File: src/rtl/demux_deserializer_2ch_if.sv
// rtl/demux_deserializer_2ch_if.sv - bit-input and word-output signals of the 2-channel demux deserializer
interface demux_deserializer_2ch_if #(
  parameter int WIDTH = 8
) ();

  // serial side, sampled from the 1-to-2 demux
  logic             bit_valid;
  logic             s;
  logic             y0;
  logic             y1;
  logic             flush;

  // word side, one valid/ack pair per channel
  logic [WIDTH-1:0] word0;
  logic             word0_valid;
  logic             word0_ack;
  logic [WIDTH-1:0] word1;
  logic             word1_valid;
  logic             word1_ack;
  logic             ovf0;
  logic             ovf1;

  // producer/consumer side driving bits and acks
  modport master (
    output bit_valid, s, y0, y1, flush, word0_ack, word1_ack,
    input  word0, word0_valid, word1, word1_valid, ovf0, ovf1
  );

  // deserializer side
  modport slave (
    input  bit_valid, s, y0, y1, flush, word0_ack, word1_ack,
    output word0, word0_valid, word1, word1_valid, ovf0, ovf1
  );

endinterface

File: src/rtl/demux_deserializer_2ch.sv
// rtl/demux_deserializer_2ch.sv - two-channel serial-to-word deserializer behind a 1-to-2 demux; DESER_MSB_FIRST_EN selects MSB-first assembly
module demux_deserializer_2ch #(
  parameter int WIDTH = 8
) (
  input  logic                    clk,
  input  logic                    rst,
  demux_deserializer_2ch_if.slave bus
);

  localparam int               CNT_W    = $clog2(WIDTH + 1);
  localparam logic [CNT_W-1:0] LAST_CNT = CNT_W'(WIDTH - 1);
  localparam logic [CNT_W-1:0] CNT_ONE  = CNT_W'(1);

  // index 0 = channel 0, index 1 = channel 1
  logic [1:0][WIDTH-1:0] sr_q, sr_d;
  logic [1:0][CNT_W-1:0] cnt_q, cnt_d;
  logic [1:0][WIDTH-1:0] word_q, word_d;
  logic [1:0]            valid_q, valid_d;
  logic [1:0]            ovf_q, ovf_d;

  logic [1:0]            ack;
  logic [1:0]            in_bit;
  logic [1:0]            accept;
  logic [1:0]            done;
  logic [1:0][WIDTH-1:0] shifted;

  assign ack    = {bus.word1_ack, bus.word0_ack};
  assign in_bit = {bus.y1, bus.y0};

  // only the selected channel takes a bit, and flush drops any bit presented with it
  assign accept[0] = bus.bit_valid & ~bus.flush & ~bus.s;
  assign accept[1] = bus.bit_valid & ~bus.flush &  bus.s;

  // shift register contents including this cycle's bit; on the last bit this is the full word
  always_comb begin
    shifted = '0;
    done    = '0;
    for (int c = 0; c < 2; c++) begin
`ifdef DESER_MSB_FIRST_EN
      shifted[c] = {sr_q[c][WIDTH-2:0], in_bit[c]};
`else
      shifted[c] = {in_bit[c], sr_q[c][WIDTH-1:1]};
`endif
      done[c] = accept[c] && (cnt_q[c] == LAST_CNT);
    end
  end

  // assembly, output load, handshake and overflow per channel
  always_comb begin
    sr_d    = sr_q;
    cnt_d   = cnt_q;
    word_d  = word_q;
    valid_d = valid_q;
    ovf_d   = ovf_q;
    for (int c = 0; c < 2; c++) begin
      // assembly state: flush discards partial words, completion restarts at count 0
      if (bus.flush) begin
        sr_d[c]  = '0;
        cnt_d[c] = '0;
        ovf_d[c] = 1'b0;
      end else if (done[c]) begin
        sr_d[c]  = '0;
        cnt_d[c] = '0;
      end else if (accept[c]) begin
        sr_d[c]  = shifted[c];
        cnt_d[c] = cnt_q[c] + CNT_ONE;
      end

      // output register: a same-cycle ack frees the slot so completions stream without a bubble
      if (done[c]) begin
        if (!valid_q[c] || ack[c]) begin
          word_d[c]  = shifted[c];
          valid_d[c] = 1'b1;
        end else begin
          ovf_d[c] = 1'b1;
        end
      end else if (valid_q[c] && ack[c]) begin
        valid_d[c] = 1'b0;
      end
    end
  end

  // state registers with asynchronous clear
  always_ff @(posedge clk or posedge rst) begin
    if (rst) begin
      sr_q    <= '0;
      cnt_q   <= '0;
      word_q  <= '0;
      valid_q <= '0;
      ovf_q   <= '0;
    end else begin
      sr_q    <= sr_d;
      cnt_q   <= cnt_d;
      word_q  <= word_d;
      valid_q <= valid_d;
      ovf_q   <= ovf_d;
    end
  end

  assign bus.word0       = word_q[0];
  assign bus.word0_valid = valid_q[0];
  assign bus.word1       = word_q[1];
  assign bus.word1_valid = valid_q[1];
  assign bus.ovf0        = ovf_q[0];
  assign bus.ovf1        = ovf_q[1];

endmodule

File: src/flat_wrapper.sv
// flat-port wrapper written by rule: the top's interface ports become plain ports
module demux_deserializer_2ch_flat 
#(
  parameter int WIDTH = 8
)
  (clk, rst, bus_bit_valid, bus_s, bus_y0, bus_y1, bus_flush, bus_word0_ack, bus_word1_ack, bus_word0, bus_word0_valid, bus_word1, bus_word1_valid, bus_ovf0, bus_ovf1);
  demux_deserializer_2ch_if #(.WIDTH(WIDTH)) bus_i ();
  input  logic clk;
  input  logic rst;
  input wire logic [$bits(bus_i.bit_valid)-1:0] bus_bit_valid;
  input wire logic [$bits(bus_i.s)-1:0] bus_s;
  input wire logic [$bits(bus_i.y0)-1:0] bus_y0;
  input wire logic [$bits(bus_i.y1)-1:0] bus_y1;
  input wire logic [$bits(bus_i.flush)-1:0] bus_flush;
  input wire logic [$bits(bus_i.word0_ack)-1:0] bus_word0_ack;
  input wire logic [$bits(bus_i.word1_ack)-1:0] bus_word1_ack;
  output wire logic [$bits(bus_i.word0)-1:0] bus_word0;
  output wire logic [$bits(bus_i.word0_valid)-1:0] bus_word0_valid;
  output wire logic [$bits(bus_i.word1)-1:0] bus_word1;
  output wire logic [$bits(bus_i.word1_valid)-1:0] bus_word1_valid;
  output wire logic [$bits(bus_i.ovf0)-1:0] bus_ovf0;
  output wire logic [$bits(bus_i.ovf1)-1:0] bus_ovf1;
  assign bus_i.bit_valid = bus_bit_valid;
  assign bus_i.s = bus_s;
  assign bus_i.y0 = bus_y0;
  assign bus_i.y1 = bus_y1;
  assign bus_i.flush = bus_flush;
  assign bus_i.word0_ack = bus_word0_ack;
  assign bus_i.word1_ack = bus_word1_ack;
  assign bus_word0 = bus_i.word0;
  assign bus_word0_valid = bus_i.word0_valid;
  assign bus_word1 = bus_i.word1;
  assign bus_word1_valid = bus_i.word1_valid;
  assign bus_ovf0 = bus_i.ovf0;
  assign bus_ovf1 = bus_i.ovf1;
  demux_deserializer_2ch #(.WIDTH(WIDTH)) u_core (.clk(clk), .rst(rst), .bus(bus_i));
endmodule
File: config.mk
export PLATFORM = ihp-sg13g2
export DESIGN_NAME = demux_deserializer_2ch_flat
export DESIGN_NICKNAME = d
export VERILOG_FILES = /design/src/rtl/demux_deserializer_2ch_if.sv /design/src/rtl/demux_deserializer_2ch.sv /design/src/flat_wrapper.sv
export SDC_FILE = /design/constraint.sdc
export NUM_CORES = 1
export LEC_CHECK = 0
export BUFFER_PORTS_ARGS = -buffer_cell sg13g2_buf_1
export CORE_MARGIN = 18
export CORE_UTILIZATION = 45
export CTS_CLUSTER_DIAMETER = 120
export CTS_CLUSTER_SIZE = 8
export DETAILED_ROUTE_END_ITERATION = 7
export PLACE_DENSITY = 0.66
export SLEW_MARGIN = 30
export SYNTH_ARGS = -nofsm -noshare
export SYNTH_HDL_FRONTEND = slang
export SYNTH_SLANG_ARGS = --single-unit
export TNS_END_PERCENT = 30
File: constraint.sdc
create_clock -name clk -period 1.55 [get_ports clk]
set_clock_uncertainty 0.1 [all_clocks]
set_input_delay 0.31 -clock clk [delete_from_list [all_inputs] [get_ports clk]]
set_output_delay 0.31 -clock clk [all_outputs]
set_load 0.005 [all_outputs]
==> impl_metrics.json, run 1 <==
{
  "final_cell_mix": "dfrbpq_1, buf_1, nand2_1, mux2_1, a21oi_1",
  "r2r_start": "u_core.cnt_q[6]",
  "critPathSlowestCell": "or4_1",
  "dpl.hpwl_um": 3680,
  "cts-root-buf": "buf_4",
  "portBuffers": 28,
  "start_util_pct": 46.2,
  "totalWireLength_um": 4860,
  "gp_congestion": 0.479,
  "synth-xor-area-share_pct": 2.70,
  "die_x_um": 121,
  "slew_headroom_pct": 87.1,
  "clock_path_buffers": 2,
  "final_common_cell": "dfrbpq_1",
  "ys_types": 21,
  "postCtsSetupBuffers": 0,
  "crit_buf_inv": 1,
  "routedWlPerCell_um": 23.8,
  "final_nets": 209,
  "worstReg2RegEnd": "u_core.bus.word1[0]",
  "p_total_mw": 1.99,
  "antenna_found_initial": 0,
  "slew_viol_final": 0,
  "fin_tns_setup_ns": 0,
  "max_stage_delay_ns": 0.27,
  "grtUsageTotal_pct": 5.04,
  "hold_class": "input port to register",
  "synth-simple-area-share_pct": 15.8,
  "pin_count": 29,
  "finalSetupViolCount": 0,
  "rrSetupSlack_ns": 0.40,
  "numClockSinks": 42,
  "cts_made_buffers": 9,
  "dpl_cell_area_um2": 3460,
  "vdd_drop_max_mv": 1.99,
  "synth-seq-cells": 42,
  "drc": 0,
  "status": "finished clean",
  "firstDrtPassIters": 4,
  "synthesis.area_um2": 3230,
  "cap_viol_max_count": 0,
  "syn_nets": 164,
  "grt_max_degree": 9,
  "grt_pass1_wl_um": 7910,
  "htree_levels": 3,
  "start_kind": "input port",
  "synth-compound-area-share_pct": 5.06,
  "detail-route-antenna-nets": 0,
  "critPathKind": "input port to register",
  "worstPathMaxFanout": 8,
  "die_area_um2": 14600,
  "drt_iter0_drc": 100,
  "holdPathEnd": "u_core.shifted[6]",
  "cts_tree": "done",
  "min_path_cells": 3,
  "worstPathCellList": "buf_1 -> nand3b_1 -> or4_1 -> nor2b_2 -> mux2_1",
  "coreArea_um2": 6990,
  "cts_resized": 0,
  "final_util_pct": 51.8,
  "p_per_area_nw_per_um2": 550,
  "worstHoldStart": "bus_y0",
  "fmax_mhz": 795,
  "nWellTaps": 0,
  "insertedDiodeCount": 0,
  "drv_fanout": 0,
  "synthMuxAreaShare_pct": 8.99,
  "rows": 22,
  "worst_slew_pin_slew_ns": 0.324,
  "viasPerCell": 5.74,
  "crit_family": "simple AND/OR/NAND/NOR gates",
  "hold_violations": 0,
  "clkTransAtPathRegs_ns": 0.05,
  "netlist_instances": 155,
  "yosysWarnings": 1,
  "grt_overflow": 0,
  "hold_ws_ns": 0.172,
  "grt_pass1_vias": 1278,
  "rsz0062_at_grt": "no",
  "crit_path_end_kind": "register",
  "avgSynthCellArea_um2": 20.8,
  "holdBufCountCts": 0,
  "route.vias.total": 1171,
  "leakagePower_nw": 225,
  "r2r_cells": 4,
  "synth_comb_area_leader": "simple AND/OR/NAND/NOR gates",
  "syn_to_final_growth_pct": 12.1,
  "clkLatencyLatePin_ns": 0.22,
  "seq_area_frac_synth_pct": 63.7,
  "crit_arrival_ns": 1.26,
  "min_period_ns": 1.26,
  "drive_gt1_share_pct": 7.35,
  "period_share_pct": 81.2,
  "die_h_um": 121,
  "worstPathRequired_ns": 1.55,
  "design_area_um2": 3620
}
## how the worst max path moves through the flow
stage / startpoint / depth (start not counted) / end
global route: bus_flush / 5 / u_core.bus.word1[2]
CTS: bus_flush / 5 / u_core.bus.word1[0]
finish: bus_flush / 5 / u_core.bus.word1[0]
global placement: bus_flush / 5 / u_core.bus.word1[3]
floorplan: bus_flush / 8 / u_core.bus.word1[1]
detailed placement: bus_flush / 5 / u_core.bus.word1[5]
## report_power, final
part	internal, mW	switching (mW)
logic	0.0187	0.0364
registers	1.47	0.00328
clock network	0.225	0.237
total	1.71	0.277
## through the flow
step	worst slack [ns]	std cells
floorplan	0.182	155
global placement	0.0851	189
detailed placement	0.0609	189
CTS	0.291	204
global route	0.230	204
finish	0.292	204
## cell type report
class / instances / area (um^2)
Fill cell: 392 / 3360
Sequential cell: 42 / 2060
Multi-Input combinational cell: 101 / 1050
Timing Repair Buffer: 42 / 328
Clock buffer: 9 / 131
Clock inverter: 6 / 32.7
Inverter: 4 / 21.8
## registers in the layout, indices dropped and copies added (netlist names)
name and count:
u_core.bus.word0 8, u_core.bus.word1 8, u_core.cnt_q 8, u_core.ovf_q 2
u_core.shifted 14, u_core.valid_q 2
## synthesized netlist by cell type, drive strengths merged
| master | instances | area share, % |
|---|---|---|
| dfrbpq | 42 | 64 |
| nand2 | 24 | 5.4 |
| a21oi | 16 | 4.5 |
| mux2 | 16 | 9.0 |
| nand3 | 14 | 3.9 |
| nor2 | 11 | 2.5 |
| buf | 8 | 3.1 |
| xnor2 | 5 | 2.2 |
| inv | 4 | 0.67 |
| nand2b | 4 | 1.1 |
| nor2b | 3 | 0.96 |
| o21ai | 2 | 0.56 |
| or4 | 2 | 0.90 |
| and2 | 1 | 0.28 |
| nand3b | 1 | 0.39 |
| nand4 | 1 | 0.34 |
| xor2 | 1 | 0.45 |
## worst min-delay path, delay by kind of cell
family / cells / cell delay (ns)
AND/OR/NAND/NOR: 1 / 0.04
buffers and inverters: 1 / 0.06
AO/OA/AOI/OAI: 1 / 0.05
## cells by family after synthesis
| group | after synthesis |
|---|---|
| AO/OA/AOI/OAI | 18 |
| XOR/XNOR | 6 |
| buffers and inverters | 12 |
| flip-flops | 42 |
| multiplexers | 16 |
| AND/OR/NAND/NOR | 61 |
## layer usage
metal	global-route usage, %	wire length [um]	up-vias
Metal4	0.362	105	2
Metal5	0	4	-
Metal1	-	-	647
Metal2	12.8	2670	505
Metal3	7.64	2080	17
(Power assumes the default switching activity.)
==> run 2, diff against run 1 <==
- ABC_AREA: default -> 1
- PLACE_DENSITY: 0.66 -> 0.68
- clock period: 1.55 -> 1.06 ns (I/O delays scaled with it)
==> impl_metrics.json, run 2 <==
{
  "cap_viol_max_count": 0,
  "htree_levels": 3,
  "drc": 0,
  "grt_pass1_wl_um": 9120,
  "critPathKind": "register to register",
  "pin_count": 29,
  "fmax_mhz": 1010,
  "dpl_cell_area_um2": 3910,
  "status": "finished clean",
  "yosysTopAreaCell": "dfrbpq_1",
  "place_ws_ns": -0.104,
  "synth.most_common_cell": "nand2_1",
  "synth_area_leaders": "dfrbpq_1, nand2_1, nand3_1, nand4_1, nor2b_1",
  "hold_ws_ns": 0.0884,
  "firstDrtPassIters": 4,
  "start_kind": "register",
  "drive_gt1_share_pct": 14.8,
  "synth_top_area_share_pct": 59.3,
  "fin_cells": 270,
  "fin_tns_setup_ns": 0,
  "routedWlPerCell_um": 20.6,
  "totalWireLength_um": 5570,
  "final_cell_mix": "nand2_1, buf_1, dfrbpq_1, nand3_1",
  "grt_pass1_vias": 1600,
  "drt_iter0_drc": 62,
  "finalSetupViolCount": 0,
  "cts_made_buffers": 9,
  "slew_viol_final": 0,
  "gp_congestion": 0.481,
  "synth-main-ff-cell": "dfrbpq_1",
  "coreArea_um2": 7260,
  "crit_path_end_kind": "register",
  "grt_max_degree": 9,
  "rows": 22,
  "route.vias.total": 1541,
  "viasPerCell": 5.71,
  "dpl.hpwl_um": 4220,
  "slew_headroom_pct": 88.8,
  "worstPathMaxFanout": 8,
  "insertedDiodeCount": 0,
  "start_util_pct": 47.8,
  "avgSynthCellArea_um2": 17.0,
  "synthTopCellsByCount": "nand2_1, dfrbpq_1, nand3_1",
  "ys_types": 17,
  "rsz0062_at_grt": "no",
  "p_per_area_nw_per_um2": 720,
  "final_nets": 275,
  "portBuffers": 28,
  "cts-root-buf": "buf_4",
  "final_util_pct": 56.1,
  "postCtsSetupBuffers": 0,
  "nFillCells": 416,
  "min_period_ns": 0.987,
  "fin_ws_ns": 0.0735,
  "synthesis.area_um2": 3470,
  "grt_overflow": 0,
  "grtUsageTotal_pct": 5.31,
  "die_x_um": 124,
  "netlist_instances": 204,
  "hold_class": "input port to register",
  "hold_violations": 0,
  "numClockSinks": 42,
  "design_area_um2": 4080,
  "synth-seq-cells": 42,
  "worstPathRequired_ns": 1.06,
  "die_h_um": 124,
  "syn_to_final_growth_pct": 17.5,
  "clkLatencyLatePin_ns": 0.23,
  "clock_path_buffers": 2,
  "nWellTaps": 0,
  "antenna_found_initial": 0,
  "seq_area_frac_synth_pct": 59.3,
  "leakagePower_nw": 211,
  "largest_reg_flops": 14,
  "final_common_cell": "nand2_1",
  "syn_nets": 213,
  "crit_arrival_ns": 0.99,
  "detail-route-antenna-nets": 0,
  "yosysWarnings": 1,
  "cts_tree": "done",
  "p_total_mw": 2.93,
  "dp_cells": 255,
  "drv_fanout": 0,
  "worst_slew_pin_slew_ns": 0.281,
  "die_area_um2": 15300,
  "vdd_drop_max_mv": 6.67,
  "period_share_pct": 93.1,
  "clkTransAtPathRegs_ns": 0.04
}
==> run 2: changes by cell type after synthesis, moves of 4 or more <==
cell     change
buf_1        +4
nor2_1       -7
nand2_1     +35
nor2b_1     +14
mux2_1      -16
nand3_1      +8
a21oi_1      -8
xnor2_1      -5
nand2_2     +12
nand4_1     +15
==> run 2: kinds of logic after synthesis <==
| kind of cell | share of synthesized area, % |
|---|---|
| AO/OA/AOI/OAI | 3.14 |
| buffers and inverters | 3.56 |
| flip-flops | 59.3 |
| AND/OR/NAND/NOR | 34.0 |
==> run 2: layout make-up <==
class | instances | area (um^2) | area share [%]
clock buffer | 9 | 131 | 3.20
sequential | 42 | 2060 | 50.5
multi-input combinational | 147 | 1290 | 31.6
inverter | 5 | 34.5 | 0.846
clock inverter | 6 | 32.7 | 0.801
timing repair buffer | 61 | 533 | 13.1
==> run 2: critical path: stages (launching register included) <==
cell and delay, ns:
dfrbpq_1 0.22, nand2_2 0.06, nor3_2 0.12, buf_1 0.18, nand4_1 0.13, nand2_1 0.06
==> run 2: final timing paths <==
path	to	startpoint	cells after the start	slack (ns)
min in group asynchronous	u_core.cnt_q[5]	rst	2	0.17
hold reg to reg	u_core.bus.word1[2]	u_core.bus.word1[2]	2	0.19
max in group asynchronous	u_core.bus.word0[7]	rst	5	0.15
hold / removal	u_core.bus.word1[7]	bus_y1	3	0.09
setup / recovery	u_core.bus.word0[2]	u_core.cnt_q[1]	5	0.07
setup reg to reg	u_core.bus.word0[2]	u_core.cnt_q[1]	5	0.07
==> run 2: report_power, final <==
part / switching [mW] / internal [mW] / total (mW)
Clock: 0.347 / 0.328 / 0.676
Sequential: 0.00473 / 2.15 / 2.15
Combinational: 0.0674 / 0.0374 / 0.105
==> run 2: what timing repair did <==
action	in CTS	in global routing
setup endpoints to repair	0	8
resized for setup	0	1
hold buffers	0	0
==> run 2: metal layers <==
layer / wire, um / track usage (%) / vias to the layer above
Metal4: 37 / 0 / 0
Metal1: - / - / 841
Metal2: 2710 / 12.0 / 692
Metal3: 2820 / 9.51 / 8
Metal5: 0 / 0 / -
==> run 3, diff against run 2 <==
- CELL_PAD_IN_SITES_DETAIL_PLACEMENT: default -> 1
- CELL_PAD_IN_SITES_GLOBAL_PLACEMENT: default -> 1
- CORE_UTILIZATION: 45 -> 41
- PLACE_DENSITY: 0.68 -> 0.76
==> impl_metrics.json, run 3 (synthesis results as in run 2) <==
{
  "htree_levels": 3,
  "hold_ws_ns": 0.0810,
  "die_h_um": 128,
  "routedLengthmetal2_um": 3450,
  "die_x_um": 128,
  "nWellTaps": 0,
  "grt_pass1_wl_um": 10300,
  "hold_class": "input port to register",
  "p_per_area_nw_per_um2": 714,
  "crit_arrival_ns": 1.03,
  "crit_family": "simple AND/OR/NAND/NOR gates",
  "regArea_um2": 2060,
  "crit_path_end_kind": "register",
  "slew_headroom_pct": 88.1,
  "final_nets": 274,
  "worstPathCellList": "nand2_2 -> nor3_2 -> buf_4 -> nand4_1 -> nand2_2",
  "syn_to_final_growth_pct": 19.9,
  "viasPerCell": 5.75,
  "critPathSlowestCell": "dfrbpq_2",
  "hold_violations": 0,
  "worstPathMaxFanout": 8,
  "route.vias.total": 1546,
  "cts-root-buf": "buf_4",
  "coreArea_um2": 8320,
  "grt_max_degree": 9,
  "worstPathRequired_ns": 1.07,
  "period_share_pct": 96.1,
  "multi_input_area_um2": 1310,
  "cts_tree": "done",
  "clock_path_buffers": 2,
  "totalWireLength_um": 6380,
  "drv_fanout": 0,
  "gp_congestion": 0.484,
  "clkLatencyLatePin_ns": 0.23,
  "portBuffers": 28,
  "rows": 24,
  "antenna_found_initial": 0,
  "drive_gt1_share_pct": 19.3,
  "firstDrtPassIters": 4,
  "wl_metal3_um": 2880,
  "finalSetupViolCount": 0,
  "crit_top_cell": "nand2_2",
  "status": "finished clean",
  "crit_buf_inv": 1,
  "detail-route-antenna-nets": 0,
  "clkTransAtPathRegs_ns": 0.04,
  "p_total_mw": 2.97,
  "dpl.hpwl_um": 4830,
  "nFillCells": 578,
  "grtUsageTotal_pct": 5.71,
  "rsz0062_at_grt": "yes",
  "dp_cells": 252,
  "slew_viol_final": 0,
  "cts_made_buffers": 9,
  "routedWlPerCell_um": 23.7,
  "drc": 0,
  "pin_count": 29,
  "highest_layer": "Metal4",
  "fmax_mhz": 982,
  "vdd_drop_max_mv": 8.53,
  "start_kind": "register",
  "insertedDiodeCount": 0,
  "final_common_cell": "nand2_1",
  "numClockSinks": 42,
  "start_util_pct": 41.7,
  "grt_pass1_vias": 1640,
  "leakagePower_nw": 252,
  "max_stage_delay_ns": 0.20,
  "holdBufCountCts": 0,
  "worst_slew_pin_slew_ns": 0.298,
  "grt_overflow": 0,
  "drt_iter0_drc": 65,
  "final_cell_mix": "nand2_1, buf_1, dfrbpq_1, nand3_1, nand2_2",
  "die_area_um2": 16400,
  "min_period_ns": 1.02,
  "critPathKind": "register to register",
  "wl_metal4_um": 42,
  "fin_cells": 269,
  "largest_reg_flops": 14,
  "cap_viol_max_count": 0
}
==> run 3: cell count changes in the layout (fill, tap and decap cells not counted), sizes merged <==
cell / before / now
buf: 70 / 69
==> run 3: final cells by class <==
cell class,count,share of cell area [%]
repair buffers,60,14.2
clock inverters,6,0.785
multi-input cells,147,31.4
inverters,5,0.873
clock buffers,9,3.14
flip-flops and latches,42,49.6
==> run 3: path summary, 6_finish.rpt <==
| kind | endpoint | cells after the start | from | slack (ns) |
|---|---|---|---|---|
| hold / removal | u_core.bus.word1[7] | 3 | bus_y1 | 0.08 |
| max in group asynchronous | u_core.shifted[8] | 4 | rst | 0.42 |
| setup / recovery | u_core.bus.word0[5] | 5 | u_core.cnt_q[1] | 0.04 |
| min in group asynchronous | u_core.cnt_q[0] | 2 | rst | 0.19 |
| hold reg to reg | u_core.bus.word1[2] | 2 | u_core.bus.word1[2] | 0.19 |
| setup reg to reg | u_core.bus.word0[5] | 5 | u_core.cnt_q[1] | 0.04 |
==> run 3: through the flow <==
stage	setup WS, ns	setup TNS (ns)	cell area, um^2	util [%]
finish	0.0417	0	4160	50.0
floorplan	0.0689	0	3470	-
CTS	0.00395	0	4100	49.3
detailed placement	-0.102	-1.86	3940	47.4
global route	-0.0109	-0.0440	4160	50.0
global placement	-0.0744	-1.14	3940	47.4
==> run 3: metal layers <==
metal   up-vias  global-route usage [%]
Metal1      838                       -
Metal2      697                    14.2
Metal3       11                    9.22
Metal4        0                       0
Metal5        -                       0
==> run 3: report_power, final <==
part           switching (mW)  internal, mW
registers             0.00483          2.15
clock network           0.372         0.329
logic                  0.0704        0.0436
total                   0.447          2.52
==> run 3: repair_timing <==
| action | 4_1_cts | 5_1_grt |
|---|---|---|
| setup buffers | 0 | 2 |
| endpoints found under the setup margin | 0 | 15 |
| resized for setup | 0 | 12 |
==> run 3: worst register-to-register path, stage by stage, from the launching register on <==
cell and delay (ns):
dfrbpq_2 0.20, nand2_2 0.05, nor3_2 0.18, buf_4 0.18
nand4_1 0.14, nand2_2 0.06
